<file path="config.mk">
export PLATFORM = asap7
export DESIGN_NAME = apb_event_arbiter_flat
export DESIGN_NICKNAME = d
export VERILOG_FILES = /design/src/rtl/apb_event_arbiter_pkg.sv /design/src/rtl/apb_event_arbiter_if.sv /design/src/rtl/apb_event_arbiter_rr_arbiter.sv /design/src/rtl/apb_event_arbiter.sv /design/src/flat_wrapper.sv
export SDC_FILE = /design/constraint.sdc
export NUM_CORES = 1
export LEC_CHECK = 0
export BUFFER_PORTS_ARGS = -buffer_cell BUFx3_ASAP7_75t_R
export CORE_MARGIN = 1
export CORE_UTILIZATION = 41
export CORNER = TC
export CTS_BUF_LIST = BUFx4_ASAP7_75t_R
export CTS_CLUSTER_SIZE = 8
export DETAILED_ROUTE_END_ITERATION = 16
export GPL_TIMING_DRIVEN = 0
export SLEW_MARGIN = 20
export SYNTH_ARGS = -nofsm -noshare
export SYNTH_HDL_FRONTEND = slang
export SYNTH_SLANG_ARGS = --single-unit
</file>
<file path="constraint.sdc">
# times in ps, capacitances in fF
create_clock -name clk -period 360 [get_ports clk]
set_clock_uncertainty 15 [all_clocks]
set_input_delay 18 -clock clk [delete_from_list [all_inputs] [get_ports clk]]
set_output_delay 18 -clock clk [all_outputs]
set_load 10 [all_outputs]
</file>
<file path="src/rtl/apb_event_arbiter_pkg.sv">
// Shared types and constants for the APB event arbiter.
//   state_t  : transfer FSM states
//   EVT_ADDR : APB address written for each event source (up to 8 sources)
//   OVF_BIT  : bit of the write data that carries the saturation flag
package apb_evt_pkg;

    typedef enum logic [1:0] {
        IDLE,
        SETUP,
        ACCESS
    } state_t;

    localparam int MAX_EVT = 8;
    localparam int OVF_BIT = 31;

    // Sources 0..2 have fixed addresses; sources 3..7 are offset from the
    // source-2 base by k * 64 KiB.
    localparam logic [31:0] EVT_ADDR [MAX_EVT] = '{
        32'hABBA_0000,
        32'hBAFF_0000,
        32'hCAFE_0000,
        32'hCAFE_0000 + 32'd3 * 32'h0001_0000,
        32'hCAFE_0000 + 32'd4 * 32'h0001_0000,
        32'hCAFE_0000 + 32'd5 * 32'h0001_0000,
        32'hCAFE_0000 + 32'd6 * 32'h0001_0000,
        32'hCAFE_0000 + 32'd7 * 32'h0001_0000
    };

endpackage

</file>
<file path="src/rtl/apb_event_arbiter_if.sv">
// APB bus between the event arbiter (master) and a single completer.
//   apb_psel_o / apb_penable_o / apb_paddr_o / apb_pwrite_o / apb_pwdata_o : master -> completer
//   apb_pready_i                                                           : completer -> master
interface apb_event_arbiter_if;

    logic        apb_psel_o;
    logic        apb_penable_o;
    logic [31:0] apb_paddr_o;
    logic        apb_pwrite_o;
    logic [31:0] apb_pwdata_o;
    logic        apb_pready_i;

    modport master (
        output apb_psel_o,
        output apb_penable_o,
        output apb_paddr_o,
        output apb_pwrite_o,
        output apb_pwdata_o,
        input  apb_pready_i
    );

    modport slave (
        input  apb_psel_o,
        input  apb_penable_o,
        input  apb_paddr_o,
        input  apb_pwrite_o,
        input  apb_pwdata_o,
        output apb_pready_i
    );

endinterface

</file>
<file path="src/rtl/apb_event_arbiter_rr_arbiter.sv">
// Combinational round-robin arbiter.
//   req        : one request bit per source
//   last_grant : index of the most recently granted source
//   grant      : one-hot winner, searching last_grant+1, last_grant+2, ... mod NUM_EVT
//   valid      : at least one request is present
module rr_arbiter #(
    parameter int NUM_EVT = 3,
    localparam int IDX_W  = (NUM_EVT > 1) ? $clog2(NUM_EVT) : 1
) (
    input  logic [NUM_EVT-1:0] req,
    input  logic [IDX_W-1:0]   last_grant,
    output logic [NUM_EVT-1:0] grant,
    output logic               valid
);

    always_comb begin
        grant = '0;
        valid = 1'b0;
        // off = NUM_EVT wraps back to last_grant itself, so it is searched last.
        for (int off = 1; off <= NUM_EVT; off++) begin
            logic [IDX_W-1:0] idx;
            idx = IDX_W'((int'(last_grant) + off) % NUM_EVT);
            if (!valid && req[idx]) begin
                grant[idx] = 1'b1;
                valid      = 1'b1;
            end
        end
    end

endmodule

</file>
<file path="src/rtl/apb_event_arbiter.sv">
// Event-to-APB drain engine.
// Counts event pulses per source in saturating counters (with a sticky
// overflow flag) and drains each non-zero counter as one APB write to the
// source's address, choosing sources round-robin.
//   clk     : clock, rising edge
//   reset   : synchronous active-low reset
//   event_i : one pulse per cycle per source
//   apb     : APB master port (psel/penable/paddr/pwrite/pwdata out, pready in)
//   busy_o  : high while a transfer is in SETUP or ACCESS
module apb_event_arbiter
    import apb_evt_pkg::*;
#(
    parameter int NUM_EVT = 3,
    parameter int CNT_W   = 8
) (
    input  logic                clk,
    input  logic                reset,
    input  logic [NUM_EVT-1:0]  event_i,
    apb_event_arbiter_if.master apb,
    output logic                busy_o
);

    localparam int IDX_W = (NUM_EVT > 1) ? $clog2(NUM_EVT) : 1;
    localparam logic [CNT_W-1:0] CNT_MAX = '1;

    state_t             state_reg, state_next;
    logic [CNT_W-1:0]   pending_reg  [NUM_EVT];
    logic [CNT_W-1:0]   pending_next [NUM_EVT];
    logic [NUM_EVT-1:0] ovf_reg, ovf_next;
    logic [NUM_EVT-1:0] req, grant;
    logic               grant_valid;
    logic               capture;
    logic [IDX_W-1:0]   last_grant_reg;
    logic [IDX_W-1:0]   win_idx;
    logic [2:0]         addr_sel;
    logic [31:0]        pwdata_cap;
    logic               psel_reg, penable_reg, busy_reg;
    logic [31:0]        paddr_reg, pwdata_reg;

    // Per-source counter update. A capture clears the counter but still
    // counts an event arriving in the same cycle, so nothing is lost.
    generate
        for (genvar gi = 0; gi < NUM_EVT; gi++) begin : g_src
            logic take;
            logic at_max;
            assign take   = capture && grant[gi];
            assign at_max = (pending_reg[gi] == CNT_MAX);
            assign req[gi] = |pending_reg[gi];
            assign pending_next[gi] = take ? CNT_W'(event_i[gi]) :
                                      (event_i[gi] && !at_max) ? pending_reg[gi] + 1'b1 :
                                      pending_reg[gi];
            assign ovf_next[gi] = take ? 1'b0 :
                                  (event_i[gi] && at_max) ? 1'b1 :
                                  ovf_reg[gi];
        end
    endgenerate

    rr_arbiter #(.NUM_EVT(NUM_EVT)) u_rr (
        .req        (req),
        .last_grant (last_grant_reg),
        .grant      (grant),
        .valid      (grant_valid)
    );

    always_comb begin
        win_idx = '0;
        for (int k = 0; k < NUM_EVT; k++) begin
            if (grant[k]) win_idx = IDX_W'(k);
        end
    end

    assign addr_sel = 3'(win_idx);

    always_comb begin
        pwdata_cap                = '0;
        pwdata_cap[CNT_W-1:0]     = pending_reg[win_idx];
        pwdata_cap[OVF_BIT]       = ovf_reg[win_idx];
    end

    always_comb begin
        state_next = state_reg;
        capture    = 1'b0;
        case (state_reg)
            IDLE: begin
                if (grant_valid) begin
                    capture    = 1'b1;
                    state_next = SETUP;
                end
            end
            SETUP:   state_next = ACCESS;
            ACCESS:  if (apb.apb_pready_i) state_next = IDLE;
            default: state_next = IDLE;
        endcase
    end

    // Bus outputs are registered from the next state so they change on the
    // same edge as the state itself.
    always_ff @(posedge clk) begin
        if (!reset) begin
            state_reg      <= IDLE;
            for (int k = 0; k < NUM_EVT; k++) pending_reg[k] <= '0;
            ovf_reg        <= '0;
            last_grant_reg <= IDX_W'(NUM_EVT - 1);
            psel_reg       <= 1'b0;
            penable_reg    <= 1'b0;
            busy_reg       <= 1'b0;
            paddr_reg      <= '0;
            pwdata_reg     <= '0;
        end else begin
            state_reg <= state_next;
            for (int k = 0; k < NUM_EVT; k++) pending_reg[k] <= pending_next[k];
            ovf_reg     <= ovf_next;
            psel_reg    <= (state_next != IDLE);
            penable_reg <= (state_next == ACCESS);
            busy_reg    <= (state_next != IDLE);
            if (capture) begin
                paddr_reg      <= EVT_ADDR[addr_sel];
                pwdata_reg     <= pwdata_cap;
                last_grant_reg <= win_idx;
            end
        end
    end

    assign apb.apb_psel_o    = psel_reg;
    assign apb.apb_penable_o = penable_reg;
    assign apb.apb_paddr_o   = paddr_reg;
    assign apb.apb_pwrite_o  = 1'b1;
    assign apb.apb_pwdata_o  = pwdata_reg;
    assign busy_o            = busy_reg;

endmodule

</file>
<file path="src/flat_wrapper.sv">
// flat-port wrapper written by rule: the top's interface ports become plain ports
module apb_event_arbiter_flat import apb_evt_pkg::*;
#(
    parameter int NUM_EVT = 3,
    parameter int CNT_W   = 8
)
  (clk, reset, event_i, busy_o, apb_apb_psel_o, apb_apb_penable_o, apb_apb_paddr_o, apb_apb_pwrite_o, apb_apb_pwdata_o, apb_apb_pready_i);
  apb_event_arbiter_if apb_i ();
  input  logic clk;
  input  logic reset;
  input  logic [NUM_EVT-1:0] event_i;
  output logic busy_o;
  output wire logic [$bits(apb_i.apb_psel_o)-1:0] apb_apb_psel_o;
  output wire logic [$bits(apb_i.apb_penable_o)-1:0] apb_apb_penable_o;
  output wire logic [$bits(apb_i.apb_paddr_o)-1:0] apb_apb_paddr_o;
  output wire logic [$bits(apb_i.apb_pwrite_o)-1:0] apb_apb_pwrite_o;
  output wire logic [$bits(apb_i.apb_pwdata_o)-1:0] apb_apb_pwdata_o;
  input wire logic [$bits(apb_i.apb_pready_i)-1:0] apb_apb_pready_i;
  assign apb_apb_psel_o = apb_i.apb_psel_o;
  assign apb_apb_penable_o = apb_i.apb_penable_o;
  assign apb_apb_paddr_o = apb_i.apb_paddr_o;
  assign apb_apb_pwrite_o = apb_i.apb_pwrite_o;
  assign apb_apb_pwdata_o = apb_i.apb_pwdata_o;
  assign apb_i.apb_pready_i = apb_apb_pready_i;
  apb_event_arbiter #(.NUM_EVT(NUM_EVT), .CNT_W(CNT_W)) u_core (.clk(clk), .reset(reset), .event_i(event_i), .apb(apb_i), .busy_o(busy_o));
endmodule
</file>
Word-level counts from Yosys, hierarchy flattened --
Memory sizes are Yosys's and may differ from the RTL's. A register that Yosys moved wholly into a read port is not among the register bits. Index checks and enable logic that the tools add are counted.
Operators by class: add/subtract/negate cells 6, divide/modulo/power cells 3, magnitude comparators 7, equality and inequality tests 6, mux-type cells 38, bitwise logic cells 7, reductions and logical operators 29
Operator list (number):
- modulo 32 x 3 -> 32 bit, second input constant | 3
- two-way mux 8 bit | 9
- adder 8 x 1 -> 8 bit, second input constant | 3
- == test 8 bit, second input constant | 3
- OR reduction 8 bit | 3
- two-way mux 1 bit | 15
- logical AND 1 bit | 14
- less-than comparator 2 x 3 -> 1 bit, second input constant | 4
- two-way mux 3 bit | 3
- binary-select mux 1 bit (select 2 bit) | 4
- logical NOT 1 bit | 7
- adder 2 x 2 -> 3 bit, second input constant | 2
- demux 1 bit (select 2 bit) | 3
- greater-or-equal comparator 2 x 1 -> 1 bit, second input constant | 3
- two-way mux 2 bit | 3
- bitwise OR 3 bit | 2
- case mux 2 bit (3 select lines) | 1
- OR reduction 2 bit | 3
- == test 2 bit, second input constant | 2
- inverter 2 -> 4 bit | 1
- adder 2 x 1 -> 3 bit, second input constant | 1
- bitwise OR 1 bit | 3
- == test 2 x 1 -> 1 bit, second input constant | 1
- logical NOT 2 bit | 1
- 2 further kinds | 2
Word-level totals: bits in registers 18, RAM bits 24, bits in read-only memories 256, bits of input ports 6, logic and storage cells 106, memories 2
Memory list:
- (name not given) | words 8, width 32, rd ports 1, clocked after memory_dff 1, write ports 0, line apb_event_arbiter.sv:117 | paddr_reg <= EVT_ADDR[addr_sel];
- u_core.pending_reg | words 3, width 8, rd ports 4, clocked after memory_dff 1, write ports 3, line apb_event_arbiter.sv:27 | logic [CNT_W-1:0] pending_reg [NUM_EVT];

Longest topological paths before layout --
Gate-level depths: netlist of run 1.
word-level depth 16, mapped depth 8, gate-level depth less buffers 6

Modules after synthesis --
Synthesis of run 1 repeated with hierarchy kept, for this count alone.
Unflattened totals: cell total of the unflattened synthesis 334, area total of the unflattened synthesis 38.404 um^2
By module, submodules not included:
- apb_event_arbiter | instances 1, cells an instance 321, area each 37.179 um^2, sequential area each 13.414 um^2
- rr_arbiter | instances 1, cells an instance 13, area each 1.225 um^2, sequential area each 0.000 um^2

Worst setup path after synthesis of run 1 --
No wires, ideal clock.
path type reg2reg, from mem u_core.pending_reg[1][1], to mem u_core.pending_reg[1][5], setup time 16.8 ps, data arrival time 281.8 ps, setup slack 46.4 ps, stages on the path, launching flop included 7, buffers on the path 0, cells stage by stage DFFHQNx1 > OR3x1 > OR5x1 > NAND3x2 > OR3x1 > XOR2x1 > AND2x2
RTL lines (line):
- start: declaration | apb_event_arbiter.sv:27

==> out/summary.txt, run 1 <==
Status -> finished clean
DRC violations left -> 0
Most common cell in the netlist -> BUFx2
Wire length on M4 -> 51 um
Post-synth top area cell -> DFFHQNx1
Ys Warns -> 3
Horiz. Die Dim -> 11.85 um
CP Class -> reg -> reg
FP Rows -> 36
Worst Setup Start Kind -> register
H-tree depth -> 2
Max_slew headroom -> 66.27%
Drt total wl -> 714 um
Net count, final -> 416
Crit Path Max Fanout -> 6
IO Pins -> 74
Port-buffer cells -> 32
Synth Cell Area -> 39.77 um^2
Worst VDD drop -> 3.622 mV
Final Total Pwr -> 0.5113 mW
Top FF cell, synth -> DFFHQNx1
Max Cap Viol -> 0
Hold Crit Class -> in -> reg
Seq/Total Area, Yosys -> 33.72%
Initial Util -> 41.87%
Post-Syn Instances -> 323
Max reg flops -> 24
Pre-antenna DRT Iters -> 2
Achievable Freq -> 3065 MHz
Drt wl/cell -> 1.478 um
Min Tclk post-route -> 326.2 ps
Register clock-pin slew on the reported worst setup and hold paths -> 25 ps
Post-route ant nets -> 0
Hpwl dp -> 576.2 um
Fin. Hold Viols -> 0
Total number of vias -> 2,726
WL M3 -> 335 um
Share of layout cells above drive strength 1 -> 43.55%
Worst-skew pair later-pin latency -> 58 ps
Clock sinks -> 46
CP Capture Type -> register
Vias/cell -> 5.644
Global placement routability congestion -> 0.5584
Core area -> 95.00 um^2
Largest net degree at the start of global routing -> 14
Final period util -> 90.62%
Setup_tns -> 0 ps
CTS tree -> done
First-pass GRT wire length -> 1.135 mm
GR Overflow Total -> 0
WP data arrival -> 360 ps
Slew @ Worst Pin -> 107.9 ps
Vias in the first global route -> 2,498
CTS buffer count -> 5
Yosys cell types -> 40
Wl on M2 -> 283 um
Async SR Flop Fraction -> 0%
Diodes inserted -> 0
Endpoints failing setup -> 0
Final Max Tran Viols -> 0
Worst slack, placed -> 34.48 ps
R2R Setup Slk -> 34 ps
Die area -> 140.4 um^2
Root buf cell -> BUFx4
Worst EP required -> 394 ps
Top cells by count, synth -> 59 x BUFx2, 46 x DFFHQNx1, 29 x INVx1
RSZ-0062 raised after global routing -> false
Ranking of synthesized cells by area -> DFFHQNx1 34%, BUFx2 11%, OA21x2 5.9%
Syn-to-layout area delta -> 20.09%
# Post-CTS Setup Buffers -> 0
Clk buf depth -> 2
#FFs+latches synth -> 46
Leakage -> 44.22 nW
Height of the chip -> 11.85 um
Total power per unit cell area -> 10,710 nW/um^2
Syn Area/Cell -> 0.1231 um^2
Initial DRC count -> 54
Worst setup margin -> 33.77 ps
Share of the synthesized area in the top cell type -> 33.72%
Global Route Usage Sum -> 6.324%
[power by group]
part           switching (mW)  leakage (nW)  internal, mW
combinational           0.163          33.2        0.0884
sequential            0.00727          10.2         0.173
clock                  0.0482         0.819        0.0316
total                   0.219          44.2         0.293
[cell usage in the layout, fill, tap and decap left out, types with 2 or more instances in the layout]
cell / Yosys / final
BUFx4: 0 / 6
OAI21x1: 5 / 5
OR5x1: 5 / 5
AND4x1: 5 / 5
INVx1: 29 / 29
OR2x2: 3 / 3
NAND2x1: 23 / 23
OA21x2: 23 / 23
XNOR2x2: 2 / 2
OA211x2: 6 / 6
BUFx6f: 2 / 2
TIELOx1: 1 / 40
AND2x4: 2 / 2
XOR2x1: 2 / 2
AOI211x1: 9 / 9
AOI21x1: 3 / 3
OA31x2: 2 / 2
DFFHQNx1: 46 / 46
AND3x1: 17 / 17
AO22x1: 7 / 7
AO21x1: 8 / 8
XOR2x2: 4 / 4
BUFx2: 59 / 68
AND4x2: 2 / 2
NOR2x1: 18 / 18
INVx2: 0 / 2
OR3x1: 7 / 7
OR4x1: 4 / 4
AND2x2: 16 / 16
BUFx3: 1 / 33
[final timing paths]
| kind | startpoint | end | cells after the start |
|---|---|---|---|
| worst max-delay path | u_core.pending_reg[1][1] | u_core.pending_reg[1][3] | 6 |
| worst min-delay path | event_i[1] | u_core.pending_reg[1][0] | 4 |
| worst max register to register | u_core.pending_reg[1][1] | u_core.pending_reg[1][3] | 6 |
| worst min register to register | u_core.pending_reg[2][7] | u_core.pending_reg[2][7] | 1 |
[metal layers]
| layer | global-route usage, % | vias to the layer above | share of wire, % |
|---|---|---|---|
| M4 | 2.326 | 48 | 7.1 |
| M6 | 0 | 0 | 0 |
| M5 | 3.102 | 0 | 6.2 |
| M7 | 0 | - | 0 |
| M3 | 12.18 | 111 | 47 |
| M1 | - | 1159 | - |
| M2 | 13.48 | 1408 | 40 |
[stage by stage]
stage               cells  hold slack, ps  instance area (um^2)  util [%]
floorplan             362           10.86                 41.48         -
global placement      466           35.19                 46.38     48.82
detailed placement    466           35.95                 46.38     48.82
CTS                   483          0.1505                 47.76     50.28
global route          483          0.1562                 47.76     50.28
finish                483           1.610                 47.76     50.28
[logic make-up (layout without fill, tap and decap cells)]
logic type,after synthesis,after routing,share of synthesized area (%)
and+or+nand+nor,107,107,25.77
xor gates and xnor gates,9,9,3.739
AOI/OAI and AO/OA,67,67,20.93
buffers and inverters,92,141,15.62
other,2,41,0.2199
DFF,46,46,33.72
[repair_timing]
action,CTS,global route
hold endpoints to repair,33,0
hold buffers,9,0
resized for setup,0,0
[critical path: stages, from the launching register on]
cell and delay (ps):
DFFHQNx1 78, OR3x1 51, OR5x1 65, NAND3x2 36, NOR3x1 32, XNOR2x1 18
AND2x4 22
[final cells by class]
| cell class | instances | area [um^2] |
|---|---|---|
| Multi-Input combinational cell | 183 | 20.06 |
| Sequential cell | 46 | 13.41 |
| Clock inverter | 2 | 0.1166 |
| Buffer | 63 | 4.943 |
| Inverter | 29 | 1.268 |
| Fill cell | 534 | 47.24 |
| Tap cell | 72 | 2.100 |
| Clock buffer | 6 | 0.6124 |
| Timing Repair Buffer | 41 | 3.455 |
| Tie cell | 41 | 1.793 |
Note: power is estimated with default switching activity, not from simulation.
==> inputs of run 2 (changes only) <==
Clock period 360 ps to 340 ps, I/O delays scaled along.
==> out/summary.txt, run 2 (synthesized netlist as in run 1, its figures left out) <==
Height of the chip -> 11.85 um (unchanged)
Die area -> 140.4 um^2 (unchanged)
Status -> finished clean
Clock sinks -> 46 (unchanged)
Vias in the first global route -> 2,507 (+0.36%)
Achievable Freq -> 3065 MHz (about the same)
Core area -> 95.00 um^2 (unchanged)
Global Route Usage Sum -> 6.334% (+0.010 points)
Finished Core Util -> 50.35% (+0.077 points)
Non-filler cells, final -> 484 (+0.21%)
Hold Crit Class -> in -> reg
Drt wl/cell -> 1.479 um (about the same)
# placed instances -> 466 (unchanged)
Most frequent cells in the layout -> 69 x BUFx2, 46 x DFFHQNx1, 40 x TIELOx1, 33 x BUFx3, 29 x INVx1
Share of layout cells above drive strength 1 -> 43.69% (+0.14 points)
DRC violations left -> 0 (unchanged)
H-tree depth -> 2 (unchanged)
Total number of vias -> 2,723 (-0.11%)
Largest net degree at the start of global routing -> 14 (unchanged)
Min Tclk post-route -> 326.2 ps (-0.004500 ps)
Endpoints failing setup -> 0 (unchanged)
Final Max Tran Viols -> 0 (unchanged)
Horiz. Die Dim -> 11.85 um (unchanged)
Final Total Pwr -> 0.5416 mW (+5.9%)
GR Overflow Total -> 0 (unchanged)
Max reg flops -> 24 (unchanged)
Commonest non-fill, non-tap cell in the layout -> BUFx2
CTS buffer count -> 5 (unchanged)
Diodes inserted -> 0 (unchanged)
Max Cap Viol -> 0 (unchanged)
Fin. Hold Viols -> 0 (unchanged)
Clk buf depth -> 2 (unchanged)
Leakage -> 44.29 nW (+0.15%)
IO Pins -> 74 (unchanged)
Initial DRC count -> 50 (-7.4%)
Worst-skew pair later-pin latency -> 58 ps (about the same)
Root buf cell -> BUFx4
Worst Setup Start Kind -> register
Hpwl dp -> 576.2 um (unchanged)
Global placement routability congestion -> 0.5584 (unchanged)
RSZ-0062 raised after global routing -> false
Post-route ant nets -> 0 (unchanged)
Net count, final -> 417 (+0.24%)
R2R Setup Slk -> 14 ps (-20 ps)
CP Capture Type -> register
CP max stage delay -> 78 ps (about the same)
Pre-antenna DRT Iters -> 3 (+1)
Syn-to-layout area delta -> 20.27%
First-pass GRT wire length -> 1.137 mm (+0.18%)
CTS tree -> done
Initial Util -> 41.87% (unchanged)
# resized after CTS -> 0 (unchanged)
Slew @ Worst Pin -> 108.8 ps (+0.8561 ps)
WP data arrival -> 360 ps (about the same)
Port-buffer cells -> 32 (unchanged)
Worst EP required -> 374 ps (-20 ps)
Register clock-pin slew on the reported worst setup and hold paths -> 26 ps (about the same)
Max_slew headroom -> 66.01% (-0.27 points)
Vias/cell -> 5.626 (-0.32%)
Cell chain of the critical path -> OR3x1 -> OR5x1 -> NAND3x2 -> NOR3x1 -> XNOR2x1 -> AND2x4
Drt total wl -> 716 um (+0.28%)
Total power per unit cell area -> 11,320 nW/um^2 (+5.8%)
Worst VDD drop -> 3.824 mV (+5.6%)
Setup_tns -> 0 ps (unchanged)
CP Class -> reg -> reg
FP Rows -> 36 (unchanged)
Final period util -> 95.95% (+5.3 points)
Crit Path Max Fanout -> 6 (unchanged)
Crit-path slowest cell -> DFFHQNx1
## run 2: area by class of cell
cell class / instances / area [um^2]
Clock buffer: 6 / 0.6124
Inverter: 29 / 1.268
Sequential cell: 46 / 13.41
Timing Repair Buffer: 42 / 3.528
Multi-Input combinational cell: 183 / 20.06
Clock inverter: 2 / 0.1166
Fill cell: 533 / 47.17
Tie cell: 41 / 1.793
Buffer: 63 / 4.943
Tap cell: 72 / 2.100
## run 2: critical path: cells and delay by family, from the launching register on
family | cells | cell delay (ps)
xor+xnor | 1 | 18
flops | 1 | 78
simple gates | 5 | 205
## run 2: routing by layer
layer  GRT usage [%]  vias to the layer above  routed length [um]
M1                 -                     1161                   -
M2             13.50                     1391                 282
M3             12.21                      123                 334
M4             2.326                       48                  54
M5             3.102                        0                  44
M6                 0                        0                   0
M7                 0                        -                   0
## run 2: worst paths after layout
kind	from	cells after the start	to
worst max register to register	u_core.pending_reg[1][1]	6	u_core.pending_reg[1][3]
worst min-delay path	reset	4	u_core.state_reg[0]
worst min register to register	u_core.pending_reg[2][7]	1	u_core.pending_reg[2][7]
worst max-delay path	u_core.pending_reg[1][1]	6	u_core.pending_reg[1][3]
## run 2: timing repair
item,4_1_cts,5_1_grt
hold buffers,10,0
setup buffers,0,0
endpoints found under the hold margin,34,0
## run 2: power by group
part	total, mW	switching (mW)	internal (mW)
logic	0.267	0.173	0.0937
registers	0.191	0.00771	0.183
clock network	0.0842	0.0508	0.0334
total	0.542	0.232	0.310
## run 2: metrics by stage
step	area, um^2	hold slack (ps)	setup slack (ps)
2_1_floorplan	41.48	9.858	26.38
3_3_place_gp	46.38	34.19	14.68
3_5_place_dp	46.38	34.95	14.48
4_1_cts	47.84	3.573	14.08
5_1_grt	47.84	3.571	4.595
6_report	47.84	4.343	13.78
==> inputs of run 3 (changes only) <==
==> constraint.sdc (replaced) <==
# times in ps, capacitances in fF
create_clock -name clk -period 340 [get_ports clk]
set_clock_uncertainty 15 [all_clocks]
set_input_delay 68 -clock clk [delete_from_list [all_inputs] [get_ports clk]]
set_output_delay 68 -clock clk [all_outputs]
set_load 10 [all_outputs]
==> out/summary.txt, run 3 (synthesized netlist as in run 1, its figures left out) <==
Worst R2R Start -> u_core.pending_reg[1][1]
CTS tree -> done
Net count, final -> 407 (-2.4%)
Vias/cell -> 5.660 (+0.61%)
Worst VDD drop -> 3.818 mV (-0.14%)
Fin. Hold Viols -> 0 (unchanged)
Worst path top cell family by delay -> simple AND/OR/NAND/NOR gates
Hold Path Sink -> u_core.state_reg[0]
Worst Setup Start Kind -> register
Min Tclk post-route -> 326.4 ps (+0.2215 ps)
Worst-skew pair later-pin latency -> 58 ps (about the same)
Slew @ Worst Pin -> 107.8 ps (-0.9387 ps)
Share of layout cells above drive strength 1 -> 42.29% (-1.4 points)
Hold buffer count at CTS -> 0 (-10)
CP Buf/Inv Count -> 0 (unchanged)
Busiest grt layer -> M2
Endpoints failing setup -> 0 (unchanged)
Status -> finished clean
Commonest non-fill, non-tap cell in the layout -> BUFx2
# resized after CTS -> 0 (unchanged)
Final Max Tran Viols -> 0 (unchanged)
H-tree depth -> 2 (unchanged)
CP Capture Type -> register
R2R Setup Slk -> 14 ps (about the same)
GR Overflow Total -> 0 (unchanged)
CP Class -> reg -> reg
Post-route ant nets -> 0 (unchanged)
M2 Resource Use GR -> 13.42% (-0.079 points)
Global Route Usage Sum -> 6.257% (-0.076 points)
Final period util -> 96.01% (about the same)
Global placement routability congestion -> 0.5584 (unchanged)
Initial Util -> 41.87% (unchanged)
Achievable Freq -> 3063 MHz (about the same)
# Post-CTS Setup Buffers -> 0 (unchanged)
Max_slew headroom -> 66.30% (+0.29 points)
Hpwl dp -> 576.2 um (unchanged)
Syn-to-layout area delta -> 18.44%
# placed instances -> 466 (unchanged)
RSZ-0062 raised after global routing -> false
Total number of vias -> 2,683 (-1.5%)
Fill cells -> 540 (+1.3%)
Worst R2R End -> u_core.pending_reg[1][3]
First-pass GRT wire length -> 1.123 mm (-1.2%)
R2R cell count -> 6 (unchanged)
CP max stage delay -> 78 ps (about the same)
M4 Use GR -> 2.326% (unchanged)
Port-buffer cells -> 32 (unchanged)
Clock sinks -> 46 (unchanged)
Largest net degree at the start of global routing -> 14 (unchanged)
Hold Crit Class -> in -> reg
Hold Path Cell Cnt -> 2 (-2)
Height of the chip -> 11.85 um (unchanged)
DRC violations left -> 0 (unchanged)
FP Rows -> 36 (unchanged)
Drt wl/cell -> 1.487 um (+0.54%)
WP data arrival -> 360 ps (about the same)
Initial DRC count -> 65 (+30%)
Horiz. Die Dim -> 11.85 um (unchanged)
Pre-antenna DRT Iters -> 3 (unchanged)
Max reg flops -> 24 (unchanged)
Setup_tns -> 0 ps (unchanged)
Diodes inserted -> 0 (unchanged)
Worst EP required -> 374 ps (about the same)
Crit-path slowest cell -> DFFHQNx1
Root buf cell -> BUFx4
Max Cap Viol -> 0 (unchanged)
CTS buffer count -> 5 (unchanged)
Die area -> 140.4 um^2 (unchanged)
Most frequent cells in the layout -> 59 x BUFx2, 46 x DFFHQNx1, 40 x TIELOx1, 33 x BUFx3, 29 x INVx1
Total power per unit cell area -> 11,450 nW/um^2 (+1.2%)
Crit Path Max Fanout -> 6 (unchanged)
Non-filler cells, final -> 474 (-2.1%)
Clk buf depth -> 2 (unchanged)
Vias in the first global route -> 2,461 (-1.8%)
IO Pins -> 74 (unchanged)
Drt total wl -> 705 um (-1.5%)
Core area -> 95.00 um^2 (unchanged)
M3 usage -> 11.94% (-0.27 points)
Min-delay src -> reset
Leakage -> 43.60 nW (-1.5%)
Cell chain of the critical path -> OR3x1 -> OR5x1 -> NAND3x2 -> NOR3x1 -> XNOR2x1 -> AND2x4
Register clock-pin slew on the reported worst setup and hold paths -> 26 ps (about the same)
run 3: worst max-delay path by stage:
stage | start | end | slack [ps] | cells after the start
floorplan | u_core.pending_reg[1][1] | u_core.pending_reg[1][5] | 26 | 6
global placement | u_core.pending_reg[1][1] | u_core.pending_reg[1][5] | 15 | 6
detailed placement | u_core.pending_reg[1][1] | u_core.pending_reg[1][5] | 14 | 6
CTS | u_core.pending_reg[1][1] | u_core.pending_reg[1][3] | 14 | 6
global route | u_core.pending_reg[1][1] | u_core.pending_reg[1][3] | 5 | 6
finish | u_core.pending_reg[1][1] | u_core.pending_reg[1][3] | 14 | 6
run 3: final cells by class:
class | count | area (um^2) | area share [%]
Buffer | 63 | 4.943 | 10.49
Clock buffer | 6 | 0.6124 | 1.300
Clock inverter | 2 | 0.1166 | 0.2476
Inverter | 29 | 1.268 | 2.693
Multi-Input combinational cell | 183 | 20.06 | 42.59
Sequential cell | 46 | 13.41 | 28.47
Tap cell | 72 | 2.100 | 4.457
Tie cell | 41 | 1.793 | 3.807
Timing Repair Buffer | 32 | 2.799 | 5.942
run 3: stage by stage:
stage / area [um^2] / power [mW] / utilization, % / setup WS [ps] / hold WS, ps
floorplan: 41.48 / 0.4205 / - / 26.38 / 46.93
global placement: 46.38 / 0.4619 / 48.82 / 14.68 / 51.82
detailed placement: 46.38 / 0.4629 / 48.82 / 14.48 / 51.66
CTS: 47.11 / 0.5428 / 49.59 / 14.08 / 19.66
global route: 47.11 / 0.5564 / 49.59 / 4.595 / 18.27
finish: 47.11 / 0.5396 / 49.59 / 13.56 / 20.06
run 3: power by group:
| part | leakage [nW] | switching, mW | internal, mW | total (mW) |
|---|---|---|---|---|
| clock | 0.819 | 0.0511 | 0.0335 | 0.0845 |
| sequential | 10.2 | 0.00773 | 0.183 | 0.191 |
| combinational | 32.6 | 0.172 | 0.0923 | 0.264 |
run 3: routing by layer:
layer,vias up,wire (um)
M7,-,0
M1,1142,-
M5,0,45
M4,48,50
M3,111,327
M6,0,0
M2,1382,282
run 3: worst register-to-register path: cells and delay by family (launching register included):
family                    cells  stage delay [ps]
DFF                           1               78
xor gates and xnor gates      1               18
and+or+nand+nor               5              207
